File: src/rtl/tlut_dot_engine.sv
// Temporal-LUT SIMD dot-product cell: each lane multiplies by repeated addition
// over a shared time counter, then one registered reduction feeds a saturating accumulator.
module tlut_dot_engine #(
   parameter int LANES        = 9,
   parameter int INPUT_WIDTH  = 4,
   parameter int WEIGHT_WIDTH = 4,
   parameter int ACC_WIDTH    = 20,
   parameter int EARLY_EXIT   = 1
) (
   input  logic                          clk,
   input  logic                          rst,
   input  logic                          in_valid,
   output logic                          in_ready,
   input  logic [LANES*INPUT_WIDTH-1:0]  input_bin,
   input  logic [LANES*WEIGHT_WIDTH-1:0] weight_bin,
   input  logic                          acc_clear,
   output logic                          out_valid,
   input  logic                          out_ready,
   output logic [INPUT_WIDTH+WEIGHT_WIDTH+$clog2(LANES)-1:0] dot_out,
   output logic [ACC_WIDTH-1:0]          acc_out,
   output logic                          acc_sat,
   output logic                          busy
);

   localparam int PROD_WIDTH = INPUT_WIDTH + WEIGHT_WIDTH;
   localparam int SUM_WIDTH  = PROD_WIDTH + $clog2(LANES);
   localparam logic [WEIGHT_WIDTH-1:0] FIXED_LAST = WEIGHT_WIDTH'((2 ** WEIGHT_WIDTH) - 2);
   localparam logic [ACC_WIDTH-1:0]    ACC_MAX    = {ACC_WIDTH{1'b1}};

   typedef enum logic [1:0] {IDLE, RUN, TREE, DONE} state_t;

   state_t                        state_reg, state_next;
   logic [WEIGHT_WIDTH-1:0]       t_reg;
   logic [WEIGHT_WIDTH-1:0]       last_reg, last_next;
   logic [LANES*INPUT_WIDTH-1:0]  in_lat_reg;
   logic [LANES*WEIGHT_WIDTH-1:0] w_lat_reg;
   logic                          clr_reg;
   logic [PROD_WIDTH-1:0]         partial_reg [LANES];
   logic [SUM_WIDTH-1:0]          dot_reg, sum_next;
   logic [ACC_WIDTH-1:0]          acc_reg, acc_operand;
   logic [ACC_WIDTH:0]            acc_total;
   logic                          sat_reg;
   logic [WEIGHT_WIDTH-1:0]       max_weight;
   logic                          accept;

   assign in_ready  = (state_reg == IDLE) && !rst;
   assign out_valid = (state_reg == DONE);
   assign busy      = (state_reg != IDLE);
   assign dot_out   = dot_reg;
   assign acc_out   = acc_reg;
   assign acc_sat   = sat_reg;
   assign accept    = in_valid && in_ready;

   always_comb begin
      max_weight = '0;
      for (int l = 0; l < LANES; l++) begin
         if (weight_bin[l*WEIGHT_WIDTH +: WEIGHT_WIDTH] > max_weight)
            max_weight = weight_bin[l*WEIGHT_WIDTH +: WEIGHT_WIDTH];
      end
   end

   // Run length minus one; an all-zero job still spends one cycle in RUN.
   always_comb begin
      last_next = FIXED_LAST;
      if (EARLY_EXIT != 0)
         last_next = (max_weight == '0) ? '0 : max_weight - 1'b1;
   end

   always_comb begin
      state_next = state_reg;
      case (state_reg)
         IDLE: if (accept) state_next = RUN;
         RUN:  if (t_reg == last_reg) state_next = TREE;
         TREE: state_next = DONE;
         DONE: if (out_ready) state_next = IDLE;
         default: state_next = IDLE;
      endcase
   end

   always_ff @(posedge clk) begin
      if (rst) begin
         state_reg  <= IDLE;
         t_reg      <= '0;
         last_reg   <= '0;
         in_lat_reg <= '0;
         w_lat_reg  <= '0;
         clr_reg    <= 1'b0;
      end else begin
         state_reg <= state_next;
         if (accept) begin
            t_reg      <= '0;
            last_reg   <= last_next;
            in_lat_reg <= input_bin;
            w_lat_reg  <= weight_bin;
            clr_reg    <= acc_clear;
         end else if (state_reg == RUN) begin
            t_reg <= t_reg + 1'b1;
         end
      end
   end

   generate
      for (genvar gi = 0; gi < LANES; gi++) begin : g_lane
         logic [INPUT_WIDTH-1:0]  lane_in;
         logic [WEIGHT_WIDTH-1:0] lane_w;
         assign lane_in = in_lat_reg[gi*INPUT_WIDTH +: INPUT_WIDTH];
         assign lane_w  = w_lat_reg[gi*WEIGHT_WIDTH +: WEIGHT_WIDTH];

         always_ff @(posedge clk) begin
            if (rst || accept)
               partial_reg[gi] <= '0;
            else if (state_reg == RUN && lane_w > t_reg)
               partial_reg[gi] <= partial_reg[gi] + PROD_WIDTH'(lane_in);
         end
      end
   endgenerate

   always_comb begin
      sum_next = '0;
      for (int l = 0; l < LANES; l++)
         sum_next = sum_next + SUM_WIDTH'(partial_reg[l]);
   end

   assign acc_operand = clr_reg ? '0 : acc_reg;
   assign acc_total   = {1'b0, acc_operand} + (ACC_WIDTH + 1)'(sum_next);

   // A cleared job also drops the sticky flag unless it saturates on its own.
   always_ff @(posedge clk) begin
      if (rst) begin
         dot_reg <= '0;
         acc_reg <= '0;
         sat_reg <= 1'b0;
      end else if (state_reg == TREE) begin
         dot_reg <= sum_next;
         if (acc_total[ACC_WIDTH]) begin
            acc_reg <= ACC_MAX;
            sat_reg <= 1'b1;
         end else begin
            acc_reg <= acc_total[ACC_WIDTH-1:0];
            sat_reg <= clr_reg ? 1'b0 : sat_reg;
         end
      end
   end

endmodule
File: config.mk
export PLATFORM = asap7
export DESIGN_NAME = tlut_dot_engine
export DESIGN_NICKNAME = d
export VERILOG_FILES = /design/src/rtl/tlut_dot_engine.sv
export SDC_FILE = /design/constraint.sdc
export NUM_CORES = 1
export LEC_CHECK = 0
export ABC_AREA = 1
export BUFFER_PORTS_ARGS = -buffer_cell BUFx2_ASAP7_75t_R
export CAP_MARGIN = 20
export CORE_UTILIZATION = 42
export CORNER = BC
export CTS_BUF_LIST = BUFx4_ASAP7_75t_R BUFx8_ASAP7_75t_R
export DETAILED_ROUTE_END_ITERATION = 6
export HOLD_SLACK_MARGIN = 10.0
export PLACE_DENSITY_LB_ADDON = 0.1
export SLEW_MARGIN = 20
export SYNTH_ARGS = -nofsm -noshare
export SYNTH_HDL_FRONTEND = slang
export SYNTH_SLANG_ARGS = --single-unit
export TNS_END_PERCENT = 1
File: constraint.sdc
# times in ps, capacitances in fF
create_clock -name clk -period 1650 [get_ports clk]
set_clock_uncertainty 10 [all_clocks]
set_input_delay 330 -clock clk [delete_from_list [all_inputs] [get_ports clk]]
set_output_delay 330 -clock clk [all_outputs]
set_load 2 [all_outputs]
==> flow_metrics.tcl, run 1 <==
set metrics [dict create \
    status "finished, final reports clean" \
    synth_area_leaders "DFFHQNx1 31%, FAx1 9.9%, INVx1 9.1%" \
    finalWeightedCongestion 0.5500 \
    crit_path_frequent_cell "OAI21x1" \
    internal_power_uw 349.8 \
    ys_seq_elements 188 \
    synth-main-ff-cell "DFFHQNx1" \
    wl_m4_um 210 \
    cts_buffer_depth 2 \
    r2r_slack_ps 782 \
    rsz0062_at_grt "false" \
    drv_cap 0 \
    syn_area_per_cell_um2 0.1202 \
    m2_length_um 1508 \
    syn-cell-area_um2 175.6 \
    tightestPinTransition_ps 213.6 \
    slew_viol_final 0 \
    synthCells 1460 \
    setup_violations 0 \
    drive_gt1_share_pct 22.79 \
    grt-ovfl-total 0 \
    port_buffers 112 \
    wl_per_cell_um 2.104 \
    fin_hold_ws_ps 25.95 \
    final.setup.worst_slack_ps 655.1 \
    p_leak_uw 0.1198 \
    fmax_ghz 1.005 \
    die_area_um2 503.7 \
    relSlewSlack_pct 33.25 \
    fp.dieH_um 22.44 \
    vdd_drop_max_mv 0.8953 \
    period_minus_slack_ps 994.9 \
    power.share.switching_pct 37.64 \
    worst_setup_path_end_kind "flop" \
    post-place-cells 1676 \
    yosys_warnings 1 \
    synth_cell_types 39 \
    fin_nets 1707 \
    grt_pass1_vias 11310 \
    grt_max_degree 74 \
    min_period_over_period_pct 60.30 \
    clockRootBuffer "BUFx4" \
    slowest_stage "OAI21x1" \
    dp_hpwl_um 2850 \
    cts_tree "done" \
    path_class "input port to flop" \
    critPathMaxFanout 8 \
    synth_area_leader_cell "DFFHQNx1" \
    synth_seq_area_share_pct 31.23 \
    seqPwrFrac_pct 39.7 \
    dr.first_iter.drc_count 305 \
    finalNonFillerCells 1708 \
    num_rows 75 \
    cts_buffers 17 \
    initial_core_util_pct 42.47 \
    vias_per_cell 7.019 \
    io_pins 113 \
    cts.sinks 188 \
    drcViolationCount 0 \
    hold_class "flop to flop" \
    p_per_area_mw_per_mm2 2950 \
    final_core_util_pct 46.02 \
    antenna_left 0 \
    cts_setup_buffers 0 \
    drt_pass1_iterations 4 \
    ctsHoldBuffers 0 \
    wl_um 3594 \
    async_reset_ff_share_pct 0 \
    crit_required_ps 1690 \
    slowest_delay_ps 31 \
    switching_power_uw 211.2 \
    grt.total_usage_pct 8.901 \
    power_frac_clock_pct 22.8 \
    netlist.area_leader.share_pct 31.23 \
    place_ws_ps 589.1 \
    syn2layout_area_growth_pct 8.347 \
    largest_reg_flops 72 \
    cts_resized 0 \
    syn_nets 1622 \
    core_um2 413.3 \
    n_antenna_cell 0 \
    grt_pass1_wl_um 5764 \
    power_frac_comb_pct 37.5 \
    insertion_delay_ps 63 \
    final_hold_viol_count 0 \
    m3_length_um 1797 \
    startpoint_type "input port" \
    fin_setup_tns_ps 0 \
    htreeDepth 4 \
    dieWidth_um 22.44 \
    arrival_ps 1035 \
    via_count 11990 \
    path_clk_slew_ps 16 \
]
==> layout make-up <==
cell class                      instances  area (um^2)
Clock buffer                           18        3.003
Clock inverter                         14        2.566
Fill cell                            2215        223.1
Inverter                              381        16.96
Multi-Input combinational cell        842        100.1
Sequential cell                       188        54.82
Tap cell                              150        4.374
Timing Repair Buffer                  115        8.427
==> cells by family after synthesis <==
logic type,Yosys count,share of synthesized area (%)
buffers and inverters,430,11.78
AOI/OAI and AO/OA,374,24.52
and+or+nand+nor,328,17.66
DFF,188,31.23
adders and majority gates,91,10.33
xor gates and xnor gates,49,4.476
==> metrics by stage <==
| step | area, um^2 | power [uW] |
|---|---|---|
| floorplan | 175.6 | 409.6 |
| global placement | 184.6 | 439.9 |
| detailed placement | 184.6 | 441.0 |
| CTS | 190.2 | 565.6 |
| global route | 190.2 | 581.6 |
| finish | 190.2 | 561.1 |
==> worst paths after layout <==
check,endpoint,cells past startpoint,startpoint
worst max-delay path,last_reg[1]$_SDFFE_PP0P_,43,weight_bin[4]
worst min register to register,w_lat_reg[0]$_SDFFE_PP0P_,1,w_lat_reg[0]$_SDFFE_PP0P_
worst max register to register,acc_out[7]$_SDFFE_PP0P_,29,partial_reg[6][2]$_SDFFCE_PN0P_
worst min-delay path,w_lat_reg[0]$_SDFFE_PP0P_,1,w_lat_reg[0]$_SDFFE_PP0P_
==> cell usage in the layout (no fill, tap or decap), types with 11 or more instances in the layout <==
master and n:
AND2x2 32, AND3x1 25, AO21x1 34, AO221x1 11, AO22x1 35, AO32x1 114, AOI21x1 50, BUFx2 112
BUFx8 16, DFFHQNx1 188, FAx1 85, INVx1 364, INVx2 14, NAND2x1 101, NAND2x2 13, NAND3x1 12
NOR2x1 127, OA211x2 13, OA21x2 65, OAI21x1 37, XOR2x2 42
==> per-layer routing <==
metal  vias up  track usage [%]  share of wire (%)
M6           0                0                  0
M2        6724            20.95                 42
M4          87            2.051                5.8
M7           -                0                  0
M3         464            18.33                 50
M5           2            1.954                2.2
M1        4711                -                  -
==> power groups by stage <==
stage                     sequential [uW]  combinational [uW]  clock, uW
after floorplan                       226                 183          0
after global placement                229                 211          0
after detailed placement              229                 212          0
after CTS                             223                 212        131
after global routing                  224                 222        136
final                                 223                 210        128
==> synth_stat cells, types with 14 or more instances <==
master,count
AOI21x1,50
OAI21x1,37
AND3x1,25
AND2x2,32
BUFx2,47
INVx1,364
XOR2x2,42
OA21x2,65
AO21x1,34
DFFHQNx1,188
NAND2x1,101
NOR2x1,127
AO22x1,35
FAx1,85
AO32x1,114
INVx2,14
==> critical path: cells and delay by family <==
| kind | cells | cell delay (ps) |
|---|---|---|
| AOI/OAI and AO/OA | 17 | 345 |
| and+or+nand+nor | 19 | 284 |
| buffers and inverters | 7 | 64 |
Note: power is estimated with default switching activity, not from simulation.
==> run 2, diff against run 1 <==
clock period = 1010 ps   (was 1650 ps; I/O delays follow)
==> run 2 against run 1 <==
Net effect:
- setup slack got worse by 510 ps
- non-clock buffer count increased by 1
- via count decreased by 0.50%
==> flow_metrics.tcl, run 2 (synthesis gave the netlist of run 1 again) <==
set metrics [dict create \
    wl_um 3563 \
    ctsHoldBuffers 0 \
    startpoint_type "input port" \
    drv_cap 0 \
    tightestPinTransition_ps 180.9 \
    dp_hpwl_um 2847 \
    arrival_ps 905 \
    via_count 11930 \
    vdd_drop_max_mv 1.516 \
    largest_reg_flops 72 \
    critPathMaxFanout 8 \
    slew_viol_final 0 \
    grt.total_usage_pct 8.775 \
    m2_length_um 1476 \
    htreeDepth 4 \
    finalWeightedCongestion 0.5472 \
    core_um2 413.3 \
    grt_pass1_wl_um 5696 \
    insertion_delay_ps 62 \
    fp.dieH_um 22.44 \
    wl_per_cell_um 2.085 \
    cts_buffer_depth 2 \
    num_rows 75 \
    clockRootBuffer "BUFx4" \
    relSlewSlack_pct 43.45 \
    p_per_area_mw_per_mm2 4755 \
    io_pins 113 \
    initial_core_util_pct 42.47 \
    rsz0062_at_grt "false" \
    layout_common_cells "364 x INVx1, 188 x DFFHQNx1, 127 x NOR2x1" \
    crit_family "compound AO/OA/AOI/OAI gates" \
    port_buffers 112 \
    cts_setup_buffers 0 \
    crit_buf_inv 7 \
    cts_buffers 17 \
    top_layer "M5" \
    cts_tree "done" \
    fin_setup_tns_ps 0 \
    dieWidth_um 22.44 \
    die_area_um2 503.7 \
    crit_path_frequent_cell "OAI21x1" \
    vias_per_cell 6.980 \
    grt-ovfl-total 0 \
    slowest_stage "OAI21x1" \
    cts_resized 0 \
    setup_violations 0 \
    wl_m4_um 219 \
    min_period_over_period_pct 85.84 \
    path_clk_slew_ps 15 \
    fmax_ghz 1.153 \
    grt_max_degree 75 \
    dr.first_iter.drc_count 286 \
    worst_setup_path_end_kind "flop" \
    fin_nets 1708 \
    cts.sinks 188 \
    syn2layout_area_growth_pct 7.682 \
    antenna_left 0 \
    hold_class "flop to flop" \
    drt_pass1_iterations 4 \
    drcViolationCount 0 \
    m3_length_um 1798 \
    crit_required_ps 1048 \
    path_class "input port to flop" \
    final_common_cell "INVx1" \
    slowest_delay_ps 31 \
    p_leak_uw 0.1194 \
    final_core_util_pct 45.74 \
    period_minus_slack_ps 867.0 \
    final_hold_viol_count 0 \
    drive_gt1_share_pct 22.84 \
    status "finished, final reports clean" \
    n_antenna_cell 0 \
    grt_pass1_vias 11110 \
]
==> run 2: worst paths after layout <==
check,from,to,slack [ps],cells after the start
setup / recovery,weight_bin[5],last_reg[1]$_SDFFE_PP0P_,143,43
hold / removal,w_lat_reg[12]$_SDFFE_PP0P_,w_lat_reg[12]$_SDFFE_PP0P_,26,1
setup reg to reg,partial_reg[6][2]$_SDFFCE_PN0P_,acc_out[7]$_SDFFE_PP0P_,169,29
hold reg to reg,w_lat_reg[12]$_SDFFE_PP0P_,w_lat_reg[12]$_SDFFE_PP0P_,26,1
==> run 2: through the flow <==
stage	area [um^2]	setup slack, ps	instances	total power, uW	hold WS, ps
after global placement	184.7	90.59	1677	718.6	25.83
final	189.0	143.0	1709	898.8	26.10
after CTS	189.0	146.2	1709	906.9	26.22
after floorplan	175.6	134.7	1460	669.1	24.84
after global routing	189.0	110.5	1709	932.3	27.04
after detailed placement	184.7	79.33	1677	720.4	26.03
==> run 2: worst reg2reg max path: cells and delay by family, from the launching register on <==
kind / cells / stage delay (ps)
xor+xnor: 1 / 22
buf+inv: 6 / 128
simple gates: 10 / 214
compound gates: 3 / 69
flops: 1 / 48
fa+ha+maj: 9 / 339
==> run 2: routing by layer <==
metal,track usage [%],up-vias
M5,1.770,0
M4,2.243,75
M6,0,0
M7,0,-
M3,18.07,444
M1,-,4714
M2,20.59,6695
==> run 2: final cells by class <==
cell class / count / area (um^2)
multi-input combinational: 842 / 100.1
sequential: 188 / 54.82
clock inverter: 15 / 1.414
tap: 150 / 4.374
fill: 2186 / 224.3
inverter: 381 / 16.96
clock buffer: 17 / 2.901
timing repair buffer: 116 / 8.515
==> run 2: report_power, final <==
part / switching (uW) / total (uW) / internal [uW]
clock network: 109 / 192 / 82.5
registers: 22.3 / 364 / 342
logic: 202 / 343 / 141
==> run 3, diff against run 2 <==
==> constraint.sdc (replaced) <==
# times in ps, capacitances in fF
create_clock -name clk -period 1010 [get_ports clk]
set_clock_uncertainty 10 [all_clocks]
set_input_delay 101 -clock clk [delete_from_list [all_inputs] [get_ports clk]]
set_output_delay 101 -clock clk [all_outputs]
set_load 2 [all_outputs]
==> run 3 against run 2 <==
Net effect:
- core utilization up 0.24 points
- sequential cell count unchanged
- final area grew 0.52%
- global-route usage up 0.15 points
- critical path type is now flop to flop
- power grew 1.1%
- sequential power about the same
- clock power rose by 5%
- first-iteration DRC count up 7.0%
- die area did not move
==> flow_metrics.tcl, run 3 (synthesis gave the netlist of run 1 again) <==
set metrics [dict create \
    rsz0062_at_grt "false" \
    htreeDepth 4 \
    critical_path_depth 29 \
    worst_setup_path_end_kind "flop" \
    drive_gt1_share_pct 22.79 \
    ff2ff_path_depth 29 \
    period_minus_slack_ps 835.6 \
    drv_cap 0 \
    p_total_uw 908.9 \
    r2r-start "partial_reg[8][2]$_SDFFCE_PN0P_" \
    dr.first_iter.drc_count 306 \
    slowest_stage "FAx1" \
    cts_buffers 17 \
    path_class "flop to flop" \
    startpoint_type "flop" \
    grt_pass1_vias 11440 \
    finalWeightedCongestion 0.5646 \
    p_leak_uw 0.1196 \
    antenna_left 0 \
    fin_hold_ws_ps 25.87 \
    status "finished, final reports clean" \
    syn2layout_area_growth_pct 8.247 \
    hold_class "flop to flop" \
    final_core_util_pct 45.98 \
    cts_setup_buffers 0 \
    dp_hpwl_um 2842 \
    port_buffers 112 \
    power_frac_comb_pct 37.7 \
    num_rows 75 \
    clockRootBuffer "BUFx4" \
    drt_pass1_iterations 4 \
    via_count 11920 \
    dieWidth_um 22.44 \
    wl_per_cell_um 2.104 \
    seqPwrFrac_pct 40.1 \
    crit_buf_inv 6 \
    hold_end "w_lat_reg[4]$_SDFFE_PP0P_" \
    grt_max_degree 75 \
    hold_depth 1 \
    cts_resized 0 \
    relSlewSlack_pct 44.59 \
    insertion_delay_ps 63 \
    slowest_delay_ps 81 \
    timing.rr.end "acc_out[7]$_SDFFE_PP0P_" \
    io_pins 113 \
    vdd_drop_max_mv 1.448 \
    crit_path_frequent_cell "FAx1" \
    internal_power_uw 569.4 \
    layout_common_cells "364 x INVx1, 188 x DFFHQNx1, 127 x NOR2x1" \
    switching_power_uw 339.4 \
    fmax_ghz 1.197 \
    final_common_cell "INVx1" \
    r2r_slack_ps 174 \
    crit_required_ps 1054 \
    grt.total_usage_pct 8.925 \
    fin_setup_tns_ps 0 \
    fin_nets 1707 \
    core_um2 413.3 \
    slew_viol_final 0 \
    arrival_ps 879 \
    min_period_over_period_pct 82.74 \
    grt_pass1_wl_um 5781 \
    path_clk_slew_ps 17 \
    cts_tree "done" \
    tightestPinTransition_ps 177.3 \
    fp.dieH_um 22.44 \
    drcViolationCount 0 \
    n_antenna_cell 0 \
    p_per_area_mw_per_mm2 4783 \
    die_area_um2 503.7 \
    power.share.switching_pct 37.34 \
    power_frac_clock_pct 22.2 \
    largest_reg_flops 72 \
    final_hold_viol_count 0 \
    setup_violations 0 \
    ctsHoldBuffers 0 \
    initial_core_util_pct 42.47 \
    min_from "w_lat_reg[4]$_SDFFE_PP0P_" \
    cts.sinks 188 \
    wl_um 3593 \
    crit_family "adder cells" \
    cts_buffer_depth 2 \
    vias_per_cell 6.976 \
    critPathMaxFanout 14 \
    grt-ovfl-total 0 \
]
-- run 3: worst max-delay path by stage --
stage,startpoint,end,slack [ps]
6_report,partial_reg[8][2]$_SDFFCE_PN0P_,acc_out[7]$_SDFFE_PP0P_,174
5_1_grt,partial_reg[8][2]$_SDFFCE_PN0P_,acc_out[7]$_SDFFE_PP0P_,131
4_1_cts,partial_reg[8][2]$_SDFFCE_PN0P_,acc_out[12]$_SDFFE_PP0P_,170
3_5_place_dp,partial_reg[8][2]$_SDFFCE_PN0P_,acc_out[2]$_SDFFE_PP0P_,170
3_3_place_gp,partial_reg[4][2]$_SDFFCE_PN0P_,acc_out[7]$_SDFFE_PP0P_,177
2_1_floorplan,partial_reg[6][2]$_SDFFCE_PN0P_,acc_out[10]$_SDFFE_PP0P_,227
-- run 3: final cells by class --
cell class / instances / area, um^2
Tap cell: 150 / 4.374
Sequential cell: 188 / 54.82
Inverter: 381 / 16.96
Clock buffer: 18 / 3.003
Clock inverter: 14 / 2.391
Fill cell: 2242 / 223.3
Timing Repair Buffer: 115 / 8.427
Multi-Input combinational cell: 842 / 100.1
-- run 3: per-stage QoR --
stage | worst slack (ps) | instance area [um^2] | instances
detailed placement | 170.2 | 184.6 | 1676
finish | 174.4 | 190.0 | 1708
global route | 131.0 | 190.0 | 1708
CTS | 170.4 | 190.0 | 1708
global placement | 177.5 | 184.6 | 1676
floorplan | 227.3 | 175.6 | 1460
-- run 3: worst reg2reg max path, delay by kind of cell (launching register included) --
| kind | cells | stage delay, ps |
|---|---|---|
| AOI/OAI and AO/OA | 5 | 91 |
| DFF | 1 | 46 |
| and+or+nand+nor | 9 | 179 |
| buffers and inverters | 6 | 122 |
| adders and majority gates | 9 | 378 |
-- run 3: power by group through the flow --
| stage | sequential, uW | clock (uW) | combinational, uW |
|---|---|---|---|
| finish | 364 | 202 | 343 |
| CTS | 365 | 205 | 346 |
| global route | 366 | 214 | 363 |
| global placement | 375 | 0 | 344 |
| detailed placement | 375 | 0 | 345 |
| floorplan | 370 | 0 | 299 |
-- run 3: per-layer routing --
| layer | track usage, % | wire length [um] | part of all wire, % | vias to the layer above |
|---|---|---|---|---|
| M1 | - | - | - | 4715 |
| M2 | 20.70 | 1479 | 41 | 6636 |
| M3 | 18.51 | 1808 | 50 | 472 |
| M4 | 2.197 | 222 | 6.2 | 90 |
| M5 | 1.954 | 83 | 2.3 | 2 |
| M6 | 0 | 0 | 0 | 0 |
| M7 | 0 | 0 | 0 | - |
